### src/rtl/pipe_pkg.sv
// Shared definitions for the pipeline-register family (ID/EX, EX/MEM, MEM/WB).
// Contents:
//   DATA_W_DEF, DST_W_DEF     default data word width and register index width
//   WB_REGWRITE, WB_MEMTOREG  bit positions inside the MEM/WB control bundle
//   pipe_state_t              occupancy of the two-entry register, derived from
//                             the main/skid valid bits
package pipe_pkg;

  localparam int DATA_W_DEF  = 32;
  localparam int DST_W_DEF   = 5;

  localparam int WB_REGWRITE = 0;
  localparam int WB_MEMTOREG = 1;

  typedef enum logic [1:0] {
    EMPTY = 2'd0,
    ONE   = 2'd1,
    FULL  = 2'd2
  } pipe_state_t;

endpackage

### src/rtl/pipe_entry_reg.sv
// Width-generic payload register with a load enable.
// Ports:
//   clk   rising-edge clock
//   rst   synchronous active-low reset; clears the stored value to 0
//   load  capture d on the next rising edge
//   d     next value
//   q     stored value
module pipe_entry_reg #(
  parameter int W = 8
) (
  input  logic         clk,
  input  logic         rst,
  input  logic         load,
  input  logic [W-1:0] d,
  output logic [W-1:0] q
);

  logic [W-1:0] r_q;

  always_ff @(posedge clk) begin
    if (!rst) begin
      r_q <= '0;
    end else if (load) begin
      r_q <= d;
    end
  end

  assign q = r_q;

endmodule

### src/rtl/mem_wb_pipe_reg.sv
// Pipeline register with a valid/ready handshake and a two-entry skid buffer.
// Carries a control bundle, a destination register index and NUM_DATA data
// words bit-exact from one stage to the next, in strict FIFO order.
//
// Handshake: a transfer happens on a rising edge where valid & ready are both
// high on that side. in_ready depends only on registers and rst, so there is
// no combinational path from out_ready to in_ready. out_valid may be held
// indefinitely; the payload stays stable while out_valid=1 and out_ready=0.
//
// Ports:
//   clk, rst         clock, synchronous active-low reset
//   flush            turn every held entry into a bubble; same-cycle input dropped
//   in_valid/ready   upstream handshake
//   in_ctrl/dst/data upstream payload (data word 0 in the LSBs)
//   out_valid/ready  downstream handshake
//   out_ctrl         head control bundle, masked to 0 for bubbles
//   out_dst/data     head payload (stale when out_valid=0)
module mem_wb_pipe_reg
  import pipe_pkg::*;
#(
  parameter int DATA_W   = DATA_W_DEF,
  parameter int NUM_DATA = 2,
  parameter int CTRL_W   = 2,
  parameter int DST_W    = DST_W_DEF
) (
  input  logic                       clk,
  input  logic                       rst,
  input  logic                       flush,
  input  logic                       in_valid,
  output logic                       in_ready,
  input  logic [CTRL_W-1:0]          in_ctrl,
  input  logic [DST_W-1:0]           in_dst,
  input  logic [NUM_DATA*DATA_W-1:0] in_data,
  output logic                       out_valid,
  input  logic                       out_ready,
  output logic [CTRL_W-1:0]          out_ctrl,
  output logic [DST_W-1:0]           out_dst,
  output logic [NUM_DATA*DATA_W-1:0] out_data
);

  localparam int PW = NUM_DATA * DATA_W;
  localparam int EW = CTRL_W + DST_W + PW;

  logic        r_main_valid;
  logic        r_skid_valid;
  pipe_state_t w_state;

  logic          w_in_fire;
  logic          w_out_fire;
  logic          w_main_load;
  logic          w_skid_load;
  logic          w_main_valid_nxt;
  logic          w_skid_valid_nxt;
  logic [EW-1:0] w_in_entry;
  logic [EW-1:0] w_main_d;
  logic [EW-1:0] w_main_q;
  logic [EW-1:0] w_skid_q;

  assign in_ready   = ~r_skid_valid & rst;
  assign w_in_fire  = in_valid & in_ready;
  assign w_out_fire = r_main_valid & out_ready;
  assign w_in_entry = {in_ctrl, in_dst, in_data};

  // Occupancy is fully described by the two valid bits.
  always_comb begin
    w_state = EMPTY;
    if (r_skid_valid)      w_state = FULL;
    else if (r_main_valid) w_state = ONE;
  end

  always_comb begin
    w_main_load      = 1'b0;
    w_skid_load      = 1'b0;
    w_main_valid_nxt = 1'b0;
    w_skid_valid_nxt = 1'b0;
    case (w_state)
      EMPTY: begin
        w_main_load      = w_in_fire;
        w_main_valid_nxt = w_in_fire;
      end
      ONE: begin
        // Head leaving while a new entry arrives: main reloads in place.
        // Head stalled while a new entry arrives: the entry parks in skid.
        w_main_load      = w_in_fire & w_out_fire;
        w_skid_load      = w_in_fire & ~w_out_fire;
        w_main_valid_nxt = w_in_fire | ~w_out_fire;
        w_skid_valid_nxt = w_in_fire & ~w_out_fire;
      end
      FULL: begin
        w_main_load      = w_out_fire;
        w_main_valid_nxt = 1'b1;
        w_skid_valid_nxt = ~w_out_fire;
      end
      default: begin
        w_main_load      = 1'b0;
        w_skid_load      = 1'b0;
        w_main_valid_nxt = 1'b0;
        w_skid_valid_nxt = 1'b0;
      end
    endcase
  end

  // In FULL the skid entry is older than anything at the input.
  assign w_main_d = r_skid_valid ? w_skid_q : w_in_entry;

  // Flush only clears the valid bits; payload contents become don't-care.
  always_ff @(posedge clk) begin
    if (!rst) begin
      r_main_valid <= 1'b0;
      r_skid_valid <= 1'b0;
    end else if (flush) begin
      r_main_valid <= 1'b0;
      r_skid_valid <= 1'b0;
    end else begin
      r_main_valid <= w_main_valid_nxt;
      r_skid_valid <= w_skid_valid_nxt;
    end
  end

  pipe_entry_reg #(.W(EW)) u_main (
    .clk  (clk),
    .rst  (rst),
    .load (w_main_load),
    .d    (w_main_d),
    .q    (w_main_q)
  );

  pipe_entry_reg #(.W(EW)) u_skid (
    .clk  (clk),
    .rst  (rst),
    .load (w_skid_load),
    .d    (w_in_entry),
    .q    (w_skid_q)
  );

  assign out_valid = r_main_valid;
  assign out_ctrl  = w_main_q[EW-1 -: CTRL_W] & {CTRL_W{r_main_valid}};
  assign out_dst   = w_main_q[PW +: DST_W];
  assign out_data  = w_main_q[PW-1:0];

endmodule
### config.mk
export PLATFORM = ihp-sg13g2
export DESIGN_NAME = mem_wb_pipe_reg
export DESIGN_NICKNAME = d
export VERILOG_FILES = /design/src/rtl/pipe_pkg.sv /design/src/rtl/pipe_entry_reg.sv /design/src/rtl/mem_wb_pipe_reg.sv
export SDC_FILE = /design/constraint.sdc
export NUM_CORES = 1
export LEC_CHECK = 0
export BUFFER_PORTS_ARGS = -buffer_cell sg13g2_buf_4
export CORE_ASPECT_RATIO = 1.75
export CORE_MARGIN = 25
export CORE_UTILIZATION = 30
export CTS_CLUSTER_SIZE = 5
export DETAILED_ROUTE_END_ITERATION = 6
export HOLD_SLACK_MARGIN = 0.12
export PLACE_DENSITY = 0.55
export SETUP_SLACK_MARGIN = 0.15
export SLEW_MARGIN = 20
export SYNTH_ARGS = -nofsm -noshare
export SYNTH_HDL_FRONTEND = slang
export SYNTH_SLANG_ARGS = --single-unit
### constraint.sdc
create_clock -name clk -period 2.25 [get_ports clk]
set_input_delay 0.45 -clock clk [delete_from_list [all_inputs] [get_ports clk]]
set_output_delay 0.45 -clock clk [all_outputs]
set_load 0.05 [all_outputs]
=== Yosys cells after proc, flatten, opt, wreduce, memory -nomap -nowiden ===
Cells that the tools add are included.

* Logic and storage cells: 25
* Output and inout port bits: 73
* Bits in registers: 144
* Bits of input ports: 76

* Reduce and logical (&&, ||, !) cells: 2
* Muxes and demuxes: 7
* Bitwise operators: 10
* Equal/unequal tests: 2

{| class="wikitable"
|+ Operator list
! operator !! number
|-
| two-way mux 71 bit || 1
|-
| case mux 1 bit (3 select lines) || 2
|-
| bitwise AND 1 bit || 5
|-
| inverter 1 bit || 3
|-
| bitwise AND 2 bit || 1
|-
| equality test 2 x 1 -> 1 bit, second input constant || 1
|-
| equality test 2 bit, second input constant || 1
|-
| logical NOT 2 bit || 1
|-
| two-way mux 1 bit || 2
|-
| two-way mux 2 bit || 1
|-
| case mux 1 bit (2 select lines) || 1
|-
| OR reduction 2 bit || 1
|-
| OR 1 bit || 1
|}

=== Depth between registers and ports, before layout ===
Gate-level depths: netlist (run 1).

* Depth in word-level cells: 5
* Depth in mapped cells: 6
* Depth with buffers taken out: 3

=== Cells and area by module ===
A second synthesis (run 1) with hierarchy kept.

* Cell total of the unflattened synthesis: 558
* Area, all modules: 13568.1 um^2

{| class="wikitable"
|+ Modules (own cells, without submodules)
! module !! area an instance (um^2) !! sequential area each (um^2) !! cells an instance !! times used
|-
| pipe_entry_reg || 5842.4 || 3478.2 || 230 || 2
|-
| mem_wb_pipe_reg || 1883.3 || 98.0 || 98 || 1
|}

=== Worst setup path before layout (run 1) ===
No wires, ideal clock.

* Path kind: input-to-output
* Start point: input port rst
* End point: output port in_ready
* Path buffers: 1
* Stages on the path: 3
* Data arrival time: 0.724 ns
* Setup slack: 1.076 ns
* Data required time: 1.800 ns
* Cell sequence: buf_8 -> nand2b_2 -> inv_1

* Cells in the longest elaborated chain, start to end: 1

{| class="wikitable"
|+ RTL lines
! item !! line !! text
|-
| from (decl) || mem_wb_pipe_reg.sv:27 || <nowiki>input logic rst,</nowiki>
|-
| bitwise AND 1 bit || mem_wb_pipe_reg.sv:59 || <nowiki>assign in_ready = ~r_skid_valid & rst;</nowiki>
|-
| to (decl) || mem_wb_pipe_reg.sv:30 || <nowiki>output logic in_ready,</nowiki>
|}

Every way passes these cells.

=== Final worst setup path (run 1) ===
* Start point: register r_skid_valid
* End point: register u_main.r_q[8] (netlist: u_main.q[8])

* Cells in the longest elaborated chain, start to end: 5
* Elaborated cells on any way between the ends: 10
* Those cells by class: eq/ne: 2; mux: 3; bitwise: 4; reduce/logical: 1

{| class="wikitable"
|+ RTL lines
! item !! line !! text
|-
| from (decl) || mem_wb_pipe_reg.sv:45 || <nowiki>logic r_skid_valid;</nowiki>
|-
| from (signal assigned) || mem_wb_pipe_reg.sv:116 || <nowiki>r_skid_valid <= w_skid_valid_nxt;</nowiki>
|-
| inverter 1 bit || mem_wb_pipe_reg.sv:59 ||
|-
| bitwise AND 1 bit || mem_wb_pipe_reg.sv:59 ||
|-
| bitwise AND 1 bit || mem_wb_pipe_reg.sv:60 || <nowiki>assign w_in_fire = in_valid & in_ready;</nowiki>
|-
| bitwise AND 1 bit || mem_wb_pipe_reg.sv:84 || <nowiki>w_main_load = w_in_fire & w_out_fire;</nowiki>
|-
| case mux 1 bit (3 select lines) || mem_wb_pipe_reg.sv:76 || <nowiki>case (w_state)</nowiki>
|-
| to (signal assigned) || pipe_entry_reg.sv:22 || <nowiki>r_q <= '0;</nowiki>
|-
| to (signal assigned) || pipe_entry_reg.sv:24 || <nowiki>r_q <= d;</nowiki>
|-
| to (decl) || pipe_entry_reg.sv:18 || <nowiki>logic [W-1:0] r_q;</nowiki>
|}

Parallel ways exist; a longest one is shown, timed or not.
A chain may end at the register's enable or synchronous reset.

==> flow_metrics.py, run 1 <==
metrics = {
    "worst_setup_path": {
        "crit_required_ps": 2430,
        "worstPathCellList": "buf_1 -> buf_1 -> buf_1 -> mux2_1 -> and2_1 -> mux2_1",
        "endpoint_kind": "flip-flop",
        "critPathKind": "flip-flop to flip-flop",
        "crit_fanout": 8,
        "path_buf_inv": 3,
        "critPathMaxStageDelay_ps": 290,
        "cp_top_family": "buffers and inverters",
        "critPathArrivalTime_ps": 1760,
        "slowest_stage": "dfrbpq_1",
        "path_common_cell": "buf_1",
        "cp-start-kind": "flip-flop",
    },
    "sta": {
        "hold_ws_ps": 329,
        "max_freq_mhz": 630,
        "fin_crit_ps": 1590,
        "setup_tns_ps": 0,
        "drv_fanout": 1,
        "hold_viol": 0,
        "rsz0062_at_grt": "false",
        "relSlewSlack": 0.819,
        "fin_crit_sh": 0.705,
        "setup_viol": 0,
        "worst_pin_slew_ps": 453,
        "finClkSkew_ps": 7.75,
        "slew_violations": 0,
    },
    "power_and_ir_drop": {
        "ir_worst_vdd_mv": 5.10,
        "power.density_nw_per_um2": 447,
        "p_leak_uw": 1.94,
    },
    "die": {
        "rows": 76,
        "die_area_sq_um": 74000,
        "die_x_um": 217,
        "core_sq_um": 47700,
        "taps": 0,
        "initial_utilization": 0.306,
        "pin_count": 149,
        "die_h_um": 342,
    },
    "placement": {
        "gp_congestion": 0.484,
        "numPortBuffers": 148,
        "dp_hpwl_um": 20500,
    },
    "finish": {
        "area_delta_synth_final_pct": 30.3,
        "final_cell_mix": "and2_1, mux2_1, buf_4",
        "drive_gt1_frac": 0.208,
        "final_common_cell": "and2_1",
        "antenna_cells": 0,
        "fin_nets": 1071,
        "fillers": 2928,
    },
    "drt": {
        "metal4_length_um": 40,
        "routed-wl-metal3_um": 11800,
        "routed_wl_um": 26400,
        "wl_per_cell_um": 26.2,
        "drc_errors": 0,
        "drt.antenna.violating_nets": 0,
        "first_pass_iters": 4,
        "drtIter0Drc": 160,
        "metal2_length_um": 14600,
        "vias_per_cell": 4.95,
        "num_vias": 4994,
    },
    "global_route": {
        "grtUsageTotal": 0.0496,
        "grt_pass1_vias": 5525,
        "grt_antenna_before_repair": 0,
        "grt-ovfl-total": 0,
        "grt_pass1_wl_um": 40300,
        "grt_max_degree": 17,
    },
    "clocking": {
        "cts_resized": 0,
        "cts-root-buf": "buf_16",
        "cts_buffer_depth": 3,
        "path_clk_slew_ps": 20,
        "cts_hold_buffers": 0,
        "cts_setup_buffers": 0,
        "cts_tree": "built",
        "cts_htree_levels": 5,
        "clkSinkCount": 144,
        "cts_buffers": 49,
        "clock_latency_ps": 300,
    },
    "outcome": {
        "violations": "max-fanout violations",
        "status": "complete, but fails checks",
    },
    "yosys": {
        "syn_area_sq_um": 14600,
        "synth_largest_area_cell": "dfrbpq_1",
        "yosys_warnings": 1,
        "synth_top_cell_area_share": 0.484,
        "synthTopCellsByArea": "dfrbpq_1, mux2_1, and2_1",
        "seq_area_frac_synth": 0.484,
        "synth.avg_cell_area_sq_um": 20.7,
        "ys_ff_latch": 144,
        "synthDistinctLibCells": 19,
        "syn_inst": 704,
    },
    "run": {
        "drv_cap": 0,
    },
    "min_path": {
        "min_path_type": "input port to flip-flop",
    },
}
==> cell usage after synthesis (all sizes together) <==
library cell / n
a21o: 1
buf: 118
nor3: 1
nand2: 1
and2: 215
nand3: 1
mux2: 213
a21oi: 1
nand2b: 4
dfrbpq: 144
nor2: 1
inv: 2
tiehi: 1
a221oi: 1
==> through the flow <==
stage	total power [uW]	util	cell area, sq um	std cells	worst slack (ps)
after detailed placement	4230	0.350	16700	944	450
after CTS	8590	0.398	19000	1009	563
after global placement	4230	0.350	16700	944	467
after floorplan	4070	-	15600	847	1080
after global routing	8760	0.398	19000	1009	433
final	8510	0.398	19000	1009	664
==> final timing paths <==
path	startpoint	cells after the start	end	slack, ps
worst max register to register	r_skid_valid	6	u_main.q[8]	660
worst min register to register	u_main.q[70]	2	u_main.q[70]	370
worst max-delay path	r_skid_valid	6	u_main.q[8]	660
worst min-delay path	out_ready	2	r_skid_valid	330
==> state kept, by name, summed over array words and instances, names as in the netlist <==
signal        cells
u_main.q         71
r_skid_valid      1
u_skid.q         71
out_valid         1
==> per-layer routing <==
metal,share of wire,global-route usage
Metal4,0.0015,0
Metal2,0.55,0.124
Metal5,0.000076,0
Metal3,0.45,0.0794
==> cells by family (layout without fill, tap and decap cells) <==
logic type	count (synthesis)	in the layout	synth area share
multiplexers	213	213	0.265
flip-flops	144	144	0.484
AND/OR/NAND/NOR	223	223	0.139
AO/OA/AOI/OAI	3	3	0.00249
buffers and inverters	120	282	0.109
other	1	144	0.000498
==> power by group <==
group | internal, uW | total, uW | switching, uW
combinational | 288 | 578 | 289
clock | 3170 | 4310 | 1140
sequential | 3590 | 3620 | 31.7
total | 7050 | 8510 | 1460
==> area by class of cell <==
| cell class | count | area, sq um | share of cell area |
|---|---|---|---|
| inverter | 2 | 10.9 | 0.000573 |
| sequential | 144 | 7050 | 0.371 |
| clock buffer | 49 | 2220 | 0.117 |
| tie | 144 | 1050 | 0.0550 |
| clock inverter | 16 | 87.1 | 0.00458 |
| timing repair buffer | 215 | 2650 | 0.140 |
| multi-input combinational | 439 | 5930 | 0.312 |
No activity file was read; power rests on OpenSTA's default activity.
==> run 2, diff against run 1 <==
Settings changed: ABC_AREA set to 1.
Clock period 2.25 ns to 1.7 ns, I/O delays scaled along.
==> run 2 against run 1 <==
  * The flow still finishes with violations (max-fanout violations)
  * Power is 34% higher
  * Die area is 3.9% higher
  * Cell count is 46% higher
  * First-iteration DRC count is 31% higher
  * Critical path type unchanged
  * Setup slack worse by 240 ps
  * Register-to-register slack worse by 240 ps
  * Sequential share of layout area is 2.0 points lower
==> flow_metrics.py, run 2 <==
metrics = {
    "power_and_ir_drop": {
        "power.density_nw_per_um2": 566,
        "ir_worst_vdd_mv": 9.97,
        "p_leak_uw": 1.99,
        "total_power_uw": 11400,
    },
    "drt": {
        "routed_wl_um": 29500,
        "first_pass_iters": 4,
        "drt.antenna.violating_nets": 0,
        "metal4_length_um": 512,
        "wl_per_cell_um": 20.0,
        "routed-wl-metal3_um": 12100,
        "drc_errors": 0,
        "metal2_length_um": 16900,
        "drtIter0Drc": 209,
        "num_vias": 6749,
        "vias_per_cell": 4.57,
    },
    "sta": {
        "fin_crit_ps": 1280,
        "finClkSkew_ps": 13.8,
        "setup_viol": 0,
        "max_freq_mhz": 784,
        "drv_fanout": 1,
        "rsz0062_at_grt": "false",
        "hold_viol": 0,
        "worst_pin_slew_ps": 201,
        "relSlewSlack": 0.920,
        "slew_violations": 0,
        "setup_tns_ps": 0,
        "fin_crit_sh": 0.750,
    },
    "clocking": {
        "cts_buffer_depth": 3,
        "cts_buffers": 49,
        "cts_tree": "built",
        "cts_htree_levels": 5,
        "clock_latency_ps": 300,
        "path_clk_slew_ps": 20,
        "cts_hold_buffers": 0,
        "cts-root-buf": "buf_16",
        "clkSinkCount": 144,
    },
    "placement": {
        "gp_congestion": 0.497,
        "dp.cells": 1413,
        "numPortBuffers": 148,
        "dp_hpwl_um": 23600,
    },
    "finish": {
        "antenna_cells": 0,
        "postLayoutCoreUtil": 0.401,
        "fin_nets": 1540,
        "drive_gt1_frac": 0.209,
        "final_cell_mix": "nand2_1, inv_1, buf_4",
        "area_delta_synth_final_pct": 31.3,
        "stdcell_count": 1478,
        "fillers": 3276,
        "final_common_cell": "nand2_1",
    },
    "yosys": {
        "syn_inst": 1152,
        "ys_ff_latch": 144,
        "yosysMostFrequentCell": "nand2_1",
        "yosys-top-cells-count": "nand2_1, inv_1, dfrbpq_1, nor2_1, buf_1",
        "synth_largest_area_cell": "dfrbpq_1",
        "synth_ff_type": "dfrbpq_1",
        "syn_area_sq_um": 15300,
        "synthDistinctLibCells": 19,
        "synthTopCellsByArea": "dfrbpq_1, nand2_1, nor2_1",
        "seq_area_frac_synth": 0.461,
        "yosys_warnings": 1,
        "synth.avg_cell_area_sq_um": 13.3,
        "synth_top_cell_area_share": 0.461,
    },
    "die": {
        "initial_utilization": 0.305,
        "die_area_sq_um": 76900,
        "rows": 78,
        "taps": 0,
        "die_x_um": 221,
        "pin_count": 149,
        "core_sq_um": 50100,
        "die_h_um": 349,
    },
    "worst_setup_path": {
        "crit_fanout": 8,
        "crit_required_ps": 1880,
        "critPathArrivalTime_ps": 1460,
        "cp-start-kind": "flip-flop",
        "critPathKind": "flip-flop to flip-flop",
        "endpoint_kind": "flip-flop",
    },
    "global_route": {
        "grtUsageTotal": 0.0530,
        "grt-ovfl-total": 0,
        "grt_pass1_wl_um": 45700,
        "grt_antenna_before_repair": 0,
        "grt_pass1_vias": 7105,
        "grt_max_degree": 17,
    },
    "outcome": {
        "violations": "max-fanout violations",
        "status": "complete, but fails checks",
    },
    "run": {
        "drv_cap": 0,
    },
    "min_path": {
        "min_path_type": "input port to flip-flop",
    },
}
[run 2: cell count changes after synthesis, sizes merged, moves of 3 or more]
cell / before / now
a21oi: 1 / 73
and2: 215 / 0
buf: 118 / 133
inv: 2 / 148
mux2: 213 / 0
nand2: 1 / 363
nand2b: 4 / 1
nor2: 1 / 216
nor2b: 0 / 71
[run 2: final timing paths]
check,from,to,slack [ps],cells after the start
min,flush,out_valid,260,3
max,out_valid,u_skid.q[10],420,7
max reg2reg,out_valid,u_skid.q[10],420,7
min reg2reg,u_skid.q[70],u_skid.q[70],320,2
[run 2: logic make-up (layout without fill, tap and decap cells)]
group / count (synthesis) / after routing / share of synthesized area
AO/OA/AOI/OAI: 74 / 74 / 0.0443
buffers and inverters: 281 / 464 / 0.154
flip-flops: 144 / 144 / 0.461
other: 1 / 144 / 0.000475
AND/OR/NAND/NOR: 652 / 652 / 0.340
[run 2: metrics by stage]
stage,cell area [sq um],setup WS [ps],hold slack (ps)
after floorplan,16300,450,286
after global placement,17800,196,305
after detailed placement,17800,200,305
after CTS,20100,305,236
after global routing,20100,234,181
final,20100,425,257
[run 2: area by class of cell]
type,instances,area [sq um],area share
Tie cell,144,1050,0.0521
Timing Repair Buffer,251,2980,0.148
Clock buffer,49,2220,0.111
Sequential cell,144,7050,0.351
Clock inverter,16,87.1,0.00434
Multi-Input combinational cell,726,5880,0.293
Inverter,148,807,0.0402
[run 2: power breakdown]
group	switching, uW	internal [uW]
sequential	42.4	4750
clock	1490	4200
combinational	509	376
[run 2: critical path, stage by stage, from the launching register on]
cell and delay [ps]:
dfrbpq_1 260, nand2_1 160, nor2_2 170, buf_1 200, buf_1 190, nand2_1 80
nand2_1 60, nor2_2 30
[run 2: repair_timing]
action,4_1_cts,5_1_grt
setup buffers,0,0
resized for setup,0,1
setup endpoints to repair,0,1
[run 2: metal layers]
layer | vias up | global-route usage | share of wire
Metal1 | 3920 | - | -
Metal2 | 2780 | 0.134 | 0.57
Metal4 | 0 | 0.00215 | 0.017
Metal3 | 49 | 0.0809 | 0.41
Metal5 | - | 0 | 0
==> run 3, diff against run 2 <==
Settings changed: PLACE_DENSITY 0.55 to 0.57.
Clock period 1.7 ns to 1.1 ns, I/O delays scaled along.
==> run 3 against run 2 <==
  * The run still ends with max-fanout violations unresolved
  * Register-to-register slack worse by 360 ps
  * Utilization rose by 6.6 points
  * Clock skew decreased by 5.6 ps
  * Critical path depth up 3
  * Combinational power is 99% higher
  * Cell area increased by 17%
  * Wire length grew 4.9%
  * Die area unchanged
==> flow_metrics.py, run 3 (same netlist as run 2, synthesis figures left out) <==
metrics = {
    "outcome": {
        "status": "complete, but fails checks",
        "violations": "max-fanout violations",
    },
    "placement": {
        "dpl_cell_area_sq_um": 18300,
        "gp_congestion": 0.504,
        "dp_hpwl_um": 23200,
        "numPortBuffers": 148,
    },
    "finish": {
        "area_delta_synth_final_pct": 52.9,
        "final_common_cell": "nand2_2",
        "drive_gt1_frac": 0.400,
        "fin_area_sq_um": 23400,
        "final_cell_mix": "nand2_2, nand2_1, inv_1",
        "antenna_cells": 0,
        "postLayoutCoreUtil": 0.467,
        "fin_nets": 1578,
    },
    "sta": {
        "finClkSkew_ps": 8.18,
        "rsz0062_at_grt": "true",
        "max_freq_mhz": 966,
        "setup_viol": 0,
        "relSlewSlack": 0.913,
        "worst_pin_slew_ps": 219,
        "fin_crit_ps": 1040,
        "hold_viol": 0,
        "slew_violations": 0,
        "fin_crit_sh": 0.941,
        "drv_fanout": 1,
    },
    "global_route": {
        "grtUsageTotal": 0.0550,
        "grtUsagemetal3": 0.0848,
        "grt_max_degree": 17,
        "grt_pass1_wl_um": 47500,
        "grt_pass1_vias": 7342,
        "grt-ovfl-total": 0,
        "grt_antenna_before_repair": 0,
        "metal4_usage": 0,
        "grt.busiest_layer": "Metal2",
        "grtUsagemetal2": 0.141,
    },
    "min_path": {
        "hold_end": "out_valid",
        "min_path_type": "input port to flip-flop",
        "hold-path-cell-count": 3,
        "hp-start": "flush",
    },
    "clocking": {
        "path_clk_slew_ps": 20,
        "cts-root-buf": "buf_16",
        "cts_htree_levels": 5,
        "clkSinkCount": 144,
        "cts_buffers": 49,
        "clock_latency_ps": 300,
        "cts_tree": "built",
        "cts_buffer_depth": 3,
    },
    "drt": {
        "num_vias": 6920,
        "routed_wl_um": 31000,
        "first_pass_iters": 4,
        "drc_errors": 0,
        "vias_per_cell": 4.56,
        "drt.antenna.violating_nets": 0,
        "wl_per_cell_um": 20.4,
        "drtIter0Drc": 212,
    },
    "worst_setup_path": {
        "worstReg2RegStart": "r_skid_valid",
        "cp-start-kind": "flip-flop",
        "critPathKind": "flip-flop to flip-flop",
        "crit_required_ps": 1280,
        "endpoint_kind": "flip-flop",
        "r2r_end": "u_skid.q[21]",
        "rrSetupSlack_ps": 60,
        "crit_fanout": 8,
        "critPathArrivalTime_ps": 1220,
        "ff2ff_path_depth": 10,
    },
    "die": {
        "die_x_um": 221,
        "die_area_sq_um": 76900,
        "rows": 78,
        "initial_utilization": 0.305,
        "die_h_um": 349,
        "core_sq_um": 50100,
        "taps": 0,
        "pin_count": 149,
    },
    "power_and_ir_drop": {
        "total_power_uw": 18000,
        "ir_worst_vdd_mv": 25.2,
        "p_leak_uw": 1.88,
        "power.density_nw_per_um2": 769,
    },
    "run": {
        "drv_cap": 0,
    },
}
-- run 3: changes by cell type in the layout (fill, tap and decap cells not counted), moves of 3 or more --
| cell | delta |
|---|---|
| nor2b_2 | +21 |
| buf_2 | +9 |
| nor2_2 | +10 |
| nand2_1 | -173 |
| buf_1 | -59 |
| buf_16 | +42 |
| buf_4 | +3 |
| buf_8 | +36 |
| dlygate4sd3_1 | +7 |
| nor2b_1 | -21 |
| nor2_1 | -10 |
| nand2_2 | +173 |
-- run 3: worst max-delay path by stage --
stage                 start           end  slack, ps  cells after the start
3_5_place_dp   r_skid_valid  u_main.q[19]        -60                      8
3_3_place_gp   r_skid_valid  u_main.q[14]        -70                      8
6_report       r_skid_valid  u_skid.q[21]         60                     10
4_1_cts        r_skid_valid      in_ready         70                      3
5_1_grt        r_skid_valid  u_main.q[17]          9                      7
2_1_floorplan           rst  u_skid.q[51]        -20                     11
-- run 3: worst max-delay path, cell delays in order (launching register included) --
cell,delay (ps)
dfrbpq_2,220
nor2_2,80
nand2_2,50
nor2_2,90
buf_8,140
buf_8,90
buf_16,70
buf_16,70
nand2_2,40
nand2_2,30
nor2_2,30
-- run 3: timing repair --
item	CTS	global route
hold buffers	0	7
endpoints found under the hold margin	0	7
setup endpoints to repair	143	146
pin swaps	5	14
setup buffers	13	6
resized for setup	147	220
-- run 3: where the power goes --
part	internal [uW]	switching (uW)
sequential	7340	68.0
clock	6490	2320
combinational	865	899
-- run 3: area by class of cell --
| class | count | area, sq um |
|---|---|---|
| inverters | 148 | 815 |
| flip-flops and latches | 144 | 7060 |
| multi-input cells | 726 | 6620 |
| clock buffers | 49 | 2220 |
| fillers | 3024 | 26700 |
| clock inverters | 16 | 87.1 |
| repair buffers | 289 | 5540 |
| tie cells | 144 | 1050 |
-- run 3: metal layers --
layer / part of all wire / wire length [um]
Metal3: 0.41 / 12600
Metal4: 0.017 / 520
Metal2: 0.58 / 17800
Metal5: 0 / 0
-- run 3: metrics by stage --
step / setup slack, ps / hold slack (ps) / setup TNS, ps / instances
final: 64.9 / 143 / 0 / 1516
after global routing: 8.58 / 121 / 0 / 1516
after CTS: 70.4 / 121 / 0 / 1503
after detailed placement: -58.2 / 306 / -1470 / 1425
after global placement: -67.9 / 302 / -1120 / 1425
after floorplan: -17.7 / 286 / -372 / 1295
